### config.mk
export PLATFORM = asap7
export DESIGN_NAME = map_table
export DESIGN_NICKNAME = d
export VERILOG_FILES = /design/src/rtl/map_table_pkg.sv /design/src/rtl/map_table_entry.sv /design/src/rtl/map_table.sv
export SDC_FILE = /design/constraint.sdc
export NUM_CORES = 1
export LEC_CHECK = 0
export CAP_MARGIN = 5
export CELL_PAD_IN_SITES_DETAIL_PLACEMENT = 1
export CELL_PAD_IN_SITES_GLOBAL_PLACEMENT = 2
export CORE_MARGIN = 1.2
export CORE_UTILIZATION = 43
export CORNER = BC
export DETAILED_ROUTE_END_ITERATION = 7
export DONT_BUFFER_PORTS = 1
export GPL_ROUTABILITY_DRIVEN = 0
export GPL_TIMING_DRIVEN = 0
export PLACE_DENSITY_LB_ADDON = 0.25
export SYNTH_ARGS = -nofsm -noshare
export SYNTH_HDL_FRONTEND = slang
export SYNTH_SLANG_ARGS = --single-unit
### constraint.sdc
# times in ps, capacitances in fF
create_clock -name clock -period 335 [get_ports clock]
set_input_delay 50.25 -clock clock [delete_from_list [all_inputs] [get_ports clock]]
set_output_delay 50.25 -clock clock [all_outputs]
set_load 2 [all_outputs]
### src/rtl/map_table_pkg.sv
// Shared definitions for the register map table (rename table).
// Holds the default table geometry and the entry / lookup packet types.
// No ports: imported by map_table and map_table_entry.
package map_table_pkg;

  localparam int MT_ROB_LEN_DEF = 8;   // default number of ROB entries
  localparam int MT_REG_LEN_DEF = 32;  // default number of architectural registers
  localparam int MT_ZERO_REG    = 0;   // hard-wired zero register, never renamed

  localparam int MT_TW_DEF = $clog2(MT_ROB_LEN_DEF);

  // State of one architectural register (default geometry).
  typedef struct packed {
    logic                 busy;
    logic [MT_TW_DEF-1:0] tag;
    logic                 ready;
  } mt_entry_t;

  // Lookup packet handed to a reservation station for one source operand.
  typedef struct packed {
    logic                 busy;
    logic [MT_TW_DEF-1:0] tag;
    logic                 ready;
  } mt2rs_t;

endpackage

### src/rtl/map_table_entry.sv
// One architectural register's rename state (busy, tag, ready) together
// with its next-state logic.
// Ports:
//   clock, reset            : clock and synchronous active-high reset
//   stall, squash           : stall blocks dispatch/retire; squash clears
//   dispatch_*              : rename of a destination register
//   cdb_valid, cdb_tag      : completion broadcast, sets ready on tag match
//   retire_*                : ROB head retirement, frees a matching mapping
//   busy, tag, ready        : current registered state of this register
module map_table_entry
  import map_table_pkg::*;
#(
  parameter int TW  = MT_TW_DEF,
  parameter int RW  = 5,
  parameter int IDX = 1
) (
  input  logic          clock,
  input  logic          reset,
  input  logic          stall,
  input  logic          squash,
  input  logic          dispatch_valid,
  input  logic [RW-1:0] dispatch_dest_idx,
  input  logic [TW-1:0] dispatch_tag,
  input  logic          cdb_valid,
  input  logic [TW-1:0] cdb_tag,
  input  logic          retire_valid,
  input  logic [TW-1:0] retire_tag,
  input  logic [RW-1:0] retire_dest_idx,
  output logic          busy,
  output logic [TW-1:0] tag,
  output logic          ready
);

  localparam logic [RW-1:0] MY_IDX = RW'(IDX);

  logic          busy_q, busy_d;
  logic [TW-1:0] tag_q, tag_d;
  logic          ready_q, ready_d;

  // Priority, lowest to highest: CDB ready, retire clear, dispatch, squash.
  always_comb begin
    busy_d  = busy_q;
    tag_d   = tag_q;
    ready_d = ready_q;
    if (cdb_valid && busy_q && (tag_q == cdb_tag)) begin
      ready_d = 1'b1;
    end
    // A tag mismatch means the register has since been renamed again,
    // so the newer mapping must survive the older instruction's retire.
    if (retire_valid && !stall && (retire_dest_idx == MY_IDX) &&
        busy_q && (tag_q == retire_tag)) begin
      busy_d  = 1'b0;
      tag_d   = '0;
      ready_d = 1'b0;
    end
    if (dispatch_valid && !stall && (dispatch_dest_idx == MY_IDX)) begin
      busy_d  = 1'b1;
      tag_d   = dispatch_tag;
      ready_d = 1'b0;
    end
    if (squash) begin
      busy_d  = 1'b0;
      tag_d   = '0;
      ready_d = 1'b0;
    end
  end

  always_ff @(posedge clock) begin
    if (reset) begin
      busy_q  <= 1'b0;
      tag_q   <= '0;
      ready_q <= 1'b0;
    end else begin
      busy_q  <= busy_d;
      tag_q   <= tag_d;
      ready_q <= ready_d;
    end
  end

  assign busy  = busy_q;
  assign tag   = tag_q;
  assign ready = ready_q;

endmodule

### src/rtl/map_table.sv
// Register map table for a Tomasulo/ROB pipeline. Tracks, per architectural
// register, whether its newest value is owned by an in-flight ROB entry and
// whether that entry has produced its result.
// Ports:
//   clock, reset                     : clock, synchronous active-high reset
//   stall, squash                    : pipeline stall, mispredict flush
//   dispatch_valid/_dest_idx/_tag    : rename of a destination register
//   rs1_idx, rs2_idx                 : source registers looked up this cycle
//   cdb_valid, cdb_tag               : completion broadcast
//   retire_valid/_tag/_dest_idx      : ROB head retirement
//   rsN_busy/_tag/_ready             : combinational lookup results
//   busy_vec                         : per-register busy bits (debug view)
// Handshake: all *_valid inputs are single-cycle qualifiers with no ready
// back-pressure; an update is taken on the rising edge where valid is high
// (dispatch and retire additionally need stall low).
module map_table
  import map_table_pkg::*;
#(
  parameter int ROB_LEN = MT_ROB_LEN_DEF,
  parameter int REG_LEN = MT_REG_LEN_DEF
) (
  input  logic                        clock,
  input  logic                        reset,
  input  logic                        stall,
  input  logic                        dispatch_valid,
  input  logic [$clog2(REG_LEN)-1:0]  dispatch_dest_idx,
  input  logic [$clog2(ROB_LEN)-1:0]  dispatch_tag,
  input  logic [$clog2(REG_LEN)-1:0]  rs1_idx,
  input  logic [$clog2(REG_LEN)-1:0]  rs2_idx,
  input  logic                        cdb_valid,
  input  logic [$clog2(ROB_LEN)-1:0]  cdb_tag,
  input  logic                        retire_valid,
  input  logic [$clog2(ROB_LEN)-1:0]  retire_tag,
  input  logic [$clog2(REG_LEN)-1:0]  retire_dest_idx,
  input  logic                        squash,
  output logic                        rs1_busy,
  output logic                        rs2_busy,
  output logic [$clog2(ROB_LEN)-1:0]  rs1_tag,
  output logic [$clog2(ROB_LEN)-1:0]  rs2_tag,
  output logic                        rs1_ready,
  output logic                        rs2_ready,
  output logic [REG_LEN-1:0]          busy_vec
);

  localparam int TW = $clog2(ROB_LEN);
  localparam int RW = $clog2(REG_LEN);

  logic          e_busy  [REG_LEN];
  logic [TW-1:0] e_tag   [REG_LEN];
  logic          e_ready [REG_LEN];

  // The zero register is never renamed, so a lookup of it reads all zeros.
  assign e_busy[MT_ZERO_REG]  = 1'b0;
  assign e_tag[MT_ZERO_REG]   = '0;
  assign e_ready[MT_ZERO_REG] = 1'b0;

  for (genvar r = 1; r < REG_LEN; r++) begin : g_entry
    map_table_entry #(
      .TW  (TW),
      .RW  (RW),
      .IDX (r)
    ) u_entry (
      .clock             (clock),
      .reset             (reset),
      .stall             (stall),
      .squash            (squash),
      .dispatch_valid    (dispatch_valid),
      .dispatch_dest_idx (dispatch_dest_idx),
      .dispatch_tag      (dispatch_tag),
      .cdb_valid         (cdb_valid),
      .cdb_tag           (cdb_tag),
      .retire_valid      (retire_valid),
      .retire_tag        (retire_tag),
      .retire_dest_idx   (retire_dest_idx),
      .busy              (e_busy[r]),
      .tag               (e_tag[r]),
      .ready             (e_ready[r])
    );
  end

  always_comb begin
    busy_vec = '0;
    for (int r = 0; r < REG_LEN; r++) begin
      busy_vec[r] = e_busy[r];
    end
  end

  // Lookups read registered state only, so a same-cycle dispatch to a
  // source register is not visible (sources are read before the rename).
  // A same-cycle CDB hit is forwarded so the consumer need not wait a cycle.
  always_comb begin
    rs1_busy  = e_busy[rs1_idx];
    rs1_tag   = e_busy[rs1_idx] ? e_tag[rs1_idx] : '0;
    rs1_ready = e_busy[rs1_idx] &
                (e_ready[rs1_idx] | (cdb_valid && (cdb_tag == e_tag[rs1_idx])));
    rs2_busy  = e_busy[rs2_idx];
    rs2_tag   = e_busy[rs2_idx] ? e_tag[rs2_idx] : '0;
    rs2_ready = e_busy[rs2_idx] &
                (e_ready[rs2_idx] | (cdb_valid && (cdb_tag == e_tag[rs2_idx])));
  end

endmodule

==> impl_metrics.tcl, run 1 <==
set metrics [dict create \
    outcome "complete, but fails checks" \
    violations_in_the_final_reports "negative setup slack" \
    std_cell_rows 76 \
    floorplan.die_area_sq_um 541.2 \
    root_buffer "BUFx4" \
    p_total_mw 1.847 \
    comb_power_share_pct 21.5 \
    synth_warnings 1 \
    detail_route.iter0.violations 368 \
    cts_made_buffers 17 \
    achievable-frequency_ghz 2.948 \
    vias_per_cell 9.293 \
    finalWorstPathRequiredPeriod_ps 339.2 \
    cts_tree "done" \
    required_time_of_the_critical_path_ps 285 \
    layout_worst_path_cycle_share_pct 101.3 \
    syn_nets 1552 \
    layout_cell_share_with_drive_strength_beyond_1_pct 43.63 \
    clock-skew-final_ps 6.356 \
    seqCellArea_sq_um 45.40 \
    fraction_of_registers_with_async_set_or_reset_after_synthesis_pct 0 \
    overflow 0 \
    timing.max_cap.violations 0 \
    synth_sequential_area_ratio_pct 24.15 \
    seq_power_share_pct 37.9 \
    htreeDepth 4 \
    rsz0062_at_grt "true" \
    critPathLaunchType "flop" \
    worstSetupPathType "reg -> out" \
    wl_um 7484 \
    detailroute.via_count 16067 \
    net_load_switching_power_uw 526.9 \
    route.antenna.remaining_nets 0 \
    netlist_instances 1516 \
    vdd_ir_drop_max_v 0.003982 \
    yosys.cell_types.count 42 \
    area_growth_syn_to_layout_pct 6.924 \
    grt_first_pass_wirelength_um 9970 \
    final-setup-viol-count 1 \
    chipHeight_um 23.26 \
    dr.pass1.iters 4 \
    grtUsageTotal_pct 16.38 \
    post_synth.cell_area_avg_sq_um 0.1235 \
    p_int_mw 1.320 \
    port_buffers 0 \
    report.final.hold_viol_count 0 \
    layout.filler_cells 2849 \
    worstPathMaxFanout 5 \
    ys_ff_latch 155 \
    yosysTopAreaCell "DFFHQNx1" \
    detailed_place_hpwl_um 5518 \
    power.share.clock_pct 40.6 \
    syn-cell-area_sq_um 187.2 \
    timing.hold.worst.class "in -> reg" \
    final_max_slew_viol_count 0 \
    start_util_pct 43.88 \
    synth_area_leaders "DFFHQNx1, XOR2x2, XNOR2x2, NAND2x1, OAI22x1" \
    vias_in_the_first_global_route 13441 \
    dominantRegCellSynth "DFFHQNx1" \
    cts.reportedPaths.clkPinSlew_ps 16 \
    routed_wire_length_per_instance_um 4.329 \
    worst_ep_arrival_time_ps 289 \
    placeableCoreArea_sq_um 426.6 \
    slew_headroom_pct 73.49 \
    ioPinCount 78 \
    grt_start_max_net_pins 17 \
    utilization_pct 46.92 \
    leakagePower_nw 138.2 \
    cts.path.max_buffers 2 \
    netlist.area_leader.share_pct 24.15 \
    endpoint_kind "primary output" \
    swShare_pct 28.54 \
    insertedDiodeCount 0 \
    postLayoutSetupSlackWorst_ps -4.215 \
    layout.nets 1601 \
    multi_input_gate_area_in_the_final_layout_sq_um 121.5 \
    chipWidth_um 23.26 \
    worstMarginPinSlew_ps 84.83 \
    drcViolationCount 0 \
    power_density_nw_per_um2 9226 \
    clock_sink_count 155 \
    setup_tns_after_final_layout_ps -4.215 \
    worstSkewPairLatency_ps 71 \
]
[worst max-delay path: stages, from the launching register on]
cell and delay, ps:
DFFHQNx1 36, BUFx2 22, NAND2x1 7, OA211x2 27, OA21x2 18, OA33x2 27
AO22x1 26, XNOR2x2 20, AO32x1 28
[through the flow]
step,hold slack [ps],setup slack (ps),cells,cell area [sq um]
6_report,9.475,-4.215,1729,200.2
5_1_grt,5.345,-10.66,1729,200.2
4_1_cts,1.381,0.7631,1717,199.0
3_5_place_dp,36.65,17.14,1668,191.6
3_3_place_gp,36.27,16.46,1668,191.6
2_1_floorplan,35.35,52.14,1516,187.2
[Yosys cell counts, types with 2 or more instances]
master,instances
AOI22x1,4
OR5x1,30
OA211x2,113
XOR2x2,95
DFFHQNx1,155
OR4x1,10
OAI22x1,91
BUFx3,10
INVx1,139
AO22x1,3
OA21x2,61
AOI221x1,3
AND4x1,24
AND5x1,15
AOI21x1,40
OA31x2,3
AOI211x1,14
OR2x2,18
OAI21x1,17
OR3x1,56
AND2x2,35
NAND2x1,161
BUFx6f,8
AO21x1,37
OA221x2,2
AO221x1,9
XNOR2x2,92
BUFx12f,2
BUFx4f,3
AND3x1,46
AO32x1,6
NOR2x1,47
INVx2,2
AO33x2,2
BUFx2,156
[final cells by class]
cell class	instances	share of cell area [%]
Multi-Input combinational cell	1040	60.70
Sequential cell	155	22.68
Buffer	179	7.175
Inverter	141	3.125
Clock buffer	25	2.579
Tap cell	152	2.214
Timing Repair Buffer	30	1.231
Clock inverter	6	0.2695
Tie cell	1	0.02185
[per-layer routing]
layer  track usage (%)  vias up  routed length, um
M2               37.68     9197               2774
M1                   -     5327                  -
M4               7.361      142               1064
M3               31.96     1393               3477
M7                   0        -                  7
M5               2.942        6                156
M6                   0        2                  3
[final timing paths]
path / from / endpoint / slack [ps] / depth (start not counted)
hold / removal: dispatch_dest_idx[3] / g_entry[1].u_entry.tag[0] / 9 / 3
hold reg to reg: g_entry[1].u_entry.ready / g_entry[1].u_entry.ready / 37 / 1
setup / recovery: g_entry[21].u_entry.tag[1] / rs2_ready / -4 / 8
setup reg to reg: g_entry[12].u_entry.tag[0] / g_entry[12].u_entry.tag[2] / 149 / 5
[logic make-up (layout without fill, tap and decap cells)]
family                    Yosys count  count (layout)  share of synthesized area (%)
AOI/OAI and AO/OA                 408             408                          27.00
and+or+nand+nor                   445             445                          21.86
buffers and inverters             320             381                          10.94
other                               1               1                        0.02337
DFF                               155             155                          24.15
xor gates and xnor gates          187             187                          16.02
[timing repair]
action / in CTS / in global routing
setup buffers: 8 / 11
hold buffers: 10 / 1
endpoints found under the setup margin: 2 / 3
endpoints found under the hold margin: 13 / 1
resized for setup: 14 / 11
pin swaps: 3 / 3
[flip-flops by register name, summed over array words and instances (netlist names)]
register	cells
g_entry.u_entry.busy	31
g_entry.u_entry.ready	31
g_entry.u_entry.tag	93
[layout by cell type, fill, tap and decap left out, types with 17 or more instances in the layout]
cell      Yosys  layout
BUFx3        10      34
XOR2x2       95      95
NOR2x1       47      47
AND3x1       46      46
OR3x1        56      55
OAI22x1      91      91
AOI21x1      40      40
XNOR2x2      92      92
NAND2x1     161     161
OA21x2       61      61
BUFx2       156     165
OR2x2        18      18
INVx1       139     135
OA211x2     113     113
AND4x1       24      24
OAI21x1      17      17
DFFHQNx1    155     141
AND2x2       35      35
AO21x1       37      37
OR5x1        30      30
[power groups by stage]
stage / Combinational, mW / Clock (mW) / Sequential (mW)
floorplan: 0.311 / 0 / 0.723
global placement: 0.381 / 0 / 0.724
detailed placement: 0.383 / 0 / 0.724
CTS: 0.386 / 0.747 / 0.701
global route: 0.401 / 0.772 / 0.700
finish: 0.397 / 0.749 / 0.701
(Power assumes the default switching activity.)
==> run 2, diff against run 1 <==
--- a/config.mk
+++ b/config.mk
@@ -8,6 +8,7 @@
 export CAP_MARGIN = 5
 export CELL_PAD_IN_SITES_DETAIL_PLACEMENT = 1
 export CELL_PAD_IN_SITES_GLOBAL_PLACEMENT = 2
+export CORE_ASPECT_RATIO = 0.75
 export CORE_MARGIN = 1.2
 export CORE_UTILIZATION = 43
 export CORNER = BC
==> impl_metrics.tcl, run 2 (synthesis gave the netlist of run 1 again) <==
set metrics [dict create \
    outcome "complete, but fails checks" \
    violations_in_the_final_reports "negative setup slack" \
    postLayoutSetupSlackWorst_ps -1.325 \
    chipHeight_um 20.47 \
    route.antenna.remaining_nets 0 \
    cts.path.max_buffers 2 \
    cts.reportedPaths.clkPinSlew_ps 13 \
    slew_headroom_pct 71.94 \
    detailroute.via_count 16316 \
    insertedDiodeCount 0 \
    leakagePower_nw 138.1 \
    p_int_mw 1.459 \
    fin_worst_hold_slack_ps 2.685 \
    layout_worst_path_cycle_share_pct 100.4 \
    vias_in_the_first_global_route 13633 \
    timing.hold.worst.class "in -> reg" \
    routed_wire_length_per_instance_um 4.529 \
    htreeDepth 4 \
    crit_path_cells "NAND2x1 > OA211x2 > OA21x2 > OR4x1 > AO32x1 > BUFx3 > AND4x1 > AO32x1" \
    std_cell_rows 66 \
    drcViolationCount 0 \
    comb_power_share_pct 19.2 \
    cp_top_family "compound AO/OA/AOI/OAI gates" \
    overflow 0 \
    layout_cell_share_with_drive_strength_beyond_1_pct 42.46 \
    min_path_cells 2 \
    detail_route.iter0.violations 405 \
    seq_power_share_pct 33.8 \
    timing.critical_path.to "rs2_ready" \
    required_time_of_the_critical_path_ps 285 \
    critical_path.slowest_cell "DFFHQNx2" \
    dr.pass1.iters 5 \
    timing.max_cap.violations 0 \
    worstMarginPinSlew_ps 89.78 \
    final_max_slew_viol_count 0 \
    critical_path.reg2reg.endpoint "g_entry[28].u_entry.tag[0]" \
    port_buffers 0 \
    clock-skew-final_ps 6.174 \
    vdd_ir_drop_max_v 0.005108 \
    placeableCoreArea_sq_um 428.2 \
    critPathLaunchType "flop" \
    max_stage_delay_ps 48 \
    swShare_pct 29.78 \
    root_buffer "BUFx8" \
    ioPinCount 78 \
    chipWidth_um 26.49 \
    grtUsageTotal_pct 16.73 \
    grt_start_max_net_pins 17 \
    worst-path-buf-inv 1 \
    hp-start "dispatch_tag[2]" \
    layout.nets 1587 \
    grt_first_pass_wirelength_um 10170 \
    start_util_pct 43.71 \
    crit_top_cell "AO32x1" \
    floorplan.die_area_sq_um 542.3 \
    flip_flop_count_of_the_largest_register_all_copies_and_words_added 93 \
    net_load_switching_power_uw 618.7 \
    reg2reg_slack_ps 151 \
    layout.filler_cells 2838 \
    vias_per_cell 9.620 \
    worst_setup_path_startpoint "g_entry[19].u_entry.busy" \
    clock_sink_count 155 \
    power.share.clock_pct 47.0 \
    worstSkewPairLatency_ps 65 \
    regToRegStartpoint "g_entry[28].u_entry.tag[2]" \
    wl_um 7681 \
    finalWorstPathRequiredPeriod_ps 336.3 \
    area_growth_syn_to_layout_pct 7.641 \
    rsz0062_at_grt "true" \
    worstPathMaxFanout 6 \
    final_cell_mix "BUFx2, NAND2x1, DFFHQNx1" \
    critical_path_depth 8 \
    detailed_place_hpwl_um 5638 \
    most_common_library_cell_in_the_layout_ignoring_fill_and_taps "BUFx2" \
    rr_worst_depth 5 \
    worst_ep_arrival_time_ps 286 \
    endpoint_kind "primary output" \
    achievable-frequency_ghz 2.973 \
    finish.cell_count_without_fillers 1696 \
    setup_tns_after_final_layout_ps -1.325 \
    cts_tree "done" \
    total_placed_cells_including_tap_cells 1648 \
    final-setup-viol-count 1 \
    power_density_nw_per_um2 10310 \
    multi_input_gate_area_in_the_final_layout_sq_um 121.5 \
    seqCellArea_sq_um 45.27 \
    cts_made_buffers 17 \
    worstSetupPathType "reg -> out" \
    report.final.hold_viol_count 0 \
]
## run 2: changes by cell type in the layout (fill, tap and decap cells not counted), moves of 2 or more
| cell | change |
|---|---|
| BUFx16f | +16 |
| CKINVDCx5p33 | +4 |
| DFFHQNx1 | +9 |
| CKINVDCx6p67 | +2 |
| BUFx3 | -15 |
| BUFx10 | -16 |
| DFFHQNx2 | -9 |
| BUFx2 | -2 |
| BUFx12 | -2 |
## run 2: what timing repair did
item                                    in CTS  in global routing
pin swaps                                    4                  7
setup buffers                                5                  4
endpoints found under the setup margin       1                  2
hold endpoints to repair                    12                  1
hold buffers                                 6                  1
resized for setup                            5                  4
## run 2: worst register-to-register path, stage by stage (launching register included)
cell and delay [ps]:
DFFHQNx1 52, XOR2x2 30, AND5x1 29, AND4x1 27, OR3x1 26, OAI22x1 12
## run 2: through the flow
step	setup WS [ps]	area (sq um)	utilization, %	power, mW
2_1_floorplan	52.14	187.2	-	1.034
3_3_place_gp	14.10	191.0	44.61	1.107
3_5_place_dp	14.45	191.0	44.61	1.109
4_1_cts	0.4912	201.0	46.94	2.066
5_1_grt	-1.312	201.5	47.05	2.104
6_report	-1.325	201.5	47.05	2.077
## run 2: final cells by class
type	instances	area share [%]
multi-input combinational	1040	60.29
sequential	155	22.47
buffer	179	7.091
clock buffer	20	3.184
inverter	141	3.097
tap	132	1.910
clock inverter	12	1.295
timing repair buffer	16	0.6440
tie	1	0.02171
## run 2: worst min path at each step
stage	end
2_1_floorplan	g_entry[13].u_entry.ready
3_3_place_gp	g_entry[22].u_entry.ready
3_5_place_dp	g_entry[16].u_entry.ready
4_1_cts	g_entry[12].u_entry.tag[2]
5_1_grt	g_entry[12].u_entry.tag[2]
6_report	g_entry[12].u_entry.tag[2]
## run 2: routing by layer
metal	share of wire [%]	wire (um)	global-route usage, %
M5	2.1	162	2.750
M7	0	0	0
M2	39	2967	39.12
M4	15	1190	9.058
M6	0.078	6	0
M3	44	3355	30.81
## run 2: power by group through the flow
stage	combinational [mW]	sequential [mW]	clock (mW)
after global routing	0.403	0.701	0.999
after floorplan	0.311	0.723	0
final	0.399	0.701	0.977
after detailed placement	0.386	0.724	0
after CTS	0.388	0.702	0.976
after global placement	0.384	0.724	0
==> run 3, diff against run 2 <==
--- a/config.mk
+++ b/config.mk
@@ -5,12 +5,10 @@
 export SDC_FILE = /design/constraint.sdc
 export NUM_CORES = 1
 export LEC_CHECK = 0
-export CAP_MARGIN = 5
-export CELL_PAD_IN_SITES_DETAIL_PLACEMENT = 1
-export CELL_PAD_IN_SITES_GLOBAL_PLACEMENT = 2
+export CAP_MARGIN = 20
 export CORE_ASPECT_RATIO = 0.75
 export CORE_MARGIN = 1.2
-export CORE_UTILIZATION = 43
+export CORE_UTILIZATION = 63
 export CORNER = BC
 export DETAILED_ROUTE_END_ITERATION = 7
 export DONT_BUFFER_PORTS = 1
==> impl_metrics.tcl, run 3 (synthesis gave the netlist of run 1 again) <==
set metrics [dict create \
    port_buffers 0 \
    final_design_area_no_fill_sq_um 199.5 \
    worst_ep_arrival_time_ps 283 \
    timing.max_cap.violations 0 \
    floorplan.die_area_sq_um 386.5 \
    clock_sink_count 155 \
    cts_tree "done" \
    area_growth_syn_to_layout_pct 6.597 \
    comb_power_share_pct 21.3 \
    route.antenna.remaining_nets 0 \
    vdd_ir_drop_max_v 0.005015 \
    insertedDiodeCount 0 \
    layout_cell_share_with_drive_strength_beyond_1_pct 42.66 \
    power_density_nw_per_um2 9173 \
    fin_worst_hold_slack_ps 5.107 \
    routed_wire_length_per_instance_um 3.899 \
    total_placed_cells_including_tap_cells 1624 \
    dr.pass1.iters 4 \
    critPathLaunchType "flop" \
    report.final.hold_viol_count 0 \
    timing.hold.worst.class "in -> reg" \
    worstPathMaxFanout 5 \
    seq_power_share_pct 38.2 \
    std_cell_rows 54 \
    root_buffer "BUFx4" \
    grtUsageTotal_pct 19.67 \
    net_load_switching_power_uw 578.9 \
    endpoint_kind "primary output" \
    rsz0062_at_grt "true" \
    chipHeight_um 17.33 \
    flip_flop_count_of_the_largest_register_all_copies_and_words_added 93 \
    swShare_pct 31.63 \
    worstMarginPinSlew_ps 81.09 \
    htreeDepth 4 \
    setup_tns_after_final_layout_ps 0 \
    vias_in_the_first_global_route 13455 \
    layout_worst_path_cycle_share_pct 99.40 \
    final_max_slew_viol_count 0 \
    final-setup-viol-count 0 \
    required_time_of_the_critical_path_ps 285 \
    clock-skew-final_ps 4.251 \
    ioPinCount 78 \
    hp-start "dispatch_dest_idx[3]" \
    chipWidth_um 22.30 \
    cts.path.max_buffers 2 \
    layout.nets 1589 \
    vias_per_cell 9.612 \
    detailed_place_hpwl_um 4721 \
    leakagePower_nw 136.2 \
    detailroute.via_count 16090 \
    reg2reg_slack_ps 150 \
    start_util_pct 64.78 \
    worst_setup_path_startpoint "g_entry[29].u_entry.tag[1]" \
    most_common_library_cell_in_the_layout_ignoring_fill_and_taps "NAND2x1" \
    regToRegStartpoint "g_entry[26].u_entry.tag[0]" \
    utilization_pct 69.06 \
    slew_headroom_pct 74.66 \
    overflow 0 \
    finish.cell_count_without_fillers 1674 \
    cts_made_buffers 17 \
    outcome "complete, no violations" \
    finalWorstPathRequiredPeriod_ps 333.0 \
    grt_start_max_net_pins 18 \
    drcViolationCount 0 \
    worstSkewPairLatency_ps 69 \
    worstSetupPathType "reg -> out" \
    p_int_mw 1.251 \
    cts.reportedPaths.clkPinSlew_ps 15 \
    placeableCoreArea_sq_um 288.9 \
    power.share.clock_pct 40.5 \
    placedInstanceArea_sq_um 190.3 \
    final_cell_mix "NAND2x1, BUFx2, DFFHQNx1" \
    wl_um 6527 \
    achievable-frequency_ghz 3.003 \
    layout.filler_cells 1461 \
    detail_route.iter0.violations 494 \
    grt_first_pass_wirelength_um 8944 \
]
[run 3: cell count changes in the layout (fill, tap and decap cells not counted), moves of 2 or more]
cell,change
CKINVDCx8,+2
BUFx3,+7
BUFx10,+16
INVx3,-2
BUFx16f,-16
BUFx2,-5
CKINVDCx6p67,+2
[run 3: cell type report]
cell class | count | area, sq um | area share, %
Buffer | 179 | 14.41 | 7.219
Timing Repair Buffer | 18 | 1.429 | 0.7161
Inverter | 141 | 6.240 | 3.127
Tie cell | 1 | 0.04374 | 0.02192
Tap cell | 108 | 3.149 | 1.578
Multi-Input combinational cell | 1040 | 121.5 | 60.89
Clock inverter | 13 | 3.455 | 1.732
Clock buffer | 19 | 4.039 | 2.024
Sequential cell | 155 | 45.29 | 22.69
[run 3: power by group through the flow]
stage / Sequential (mW) / Combinational [mW] / Clock [mW]
floorplan: 0.723 / 0.311 / 0
global placement: 0.724 / 0.370 / 0
detailed placement: 0.724 / 0.373 / 0
CTS: 0.700 / 0.376 / 0.737
global route: 0.699 / 0.391 / 0.761
finish: 0.699 / 0.390 / 0.741
[run 3: worst max-delay path: stages (launching register included)]
cell and delay (ps):
DFFHQNx1 37, BUFx3 19, NAND2x1 7, OA211x2 27
OA21x2 17, OA33x2 30, AO22x1 25, XNOR2x2 20
AO32x1 29
[run 3: worst paths after layout]
| kind | to | cells past startpoint |
|---|---|---|
| hold reg to reg | g_entry[30].u_entry.ready | 1 |
| setup reg to reg | g_entry[26].u_entry.tag[0] | 5 |
| setup / recovery | rs2_ready | 8 |
| hold / removal | g_entry[2].u_entry.busy | 3 |
[run 3: metrics by stage]
step | power [mW] | setup WS, ps
floorplan | 1.034 | 52.14
global placement | 1.094 | 27.23
detailed placement | 1.096 | 26.13
CTS | 1.813 | 1.813
global route | 1.851 | -0.8079
finish | 1.830 | 2.005
[run 3: routing by layer]
layer  part of all wire (%)  GRT usage (%)  wire length [um]  vias up
M7                        0              0                 0        -
M4                       24          15.21              1537      294
M5                      4.2          5.607               277       40
M1                        -              -                 -     5304
M2                       30          42.36              1983     8416
M3                       41          34.03              2680     2036
M6                     0.74         0.3784                48        0
[run 3: repair_timing]
action | in CTS | in global routing
pin swaps | 1 | 8
gates resized for setup | 4 | 15
hold endpoints to repair | 13 | 0
setup buffers | 3 | 5
hold buffers | 10 | 0
setup endpoints to repair | 1 | 2
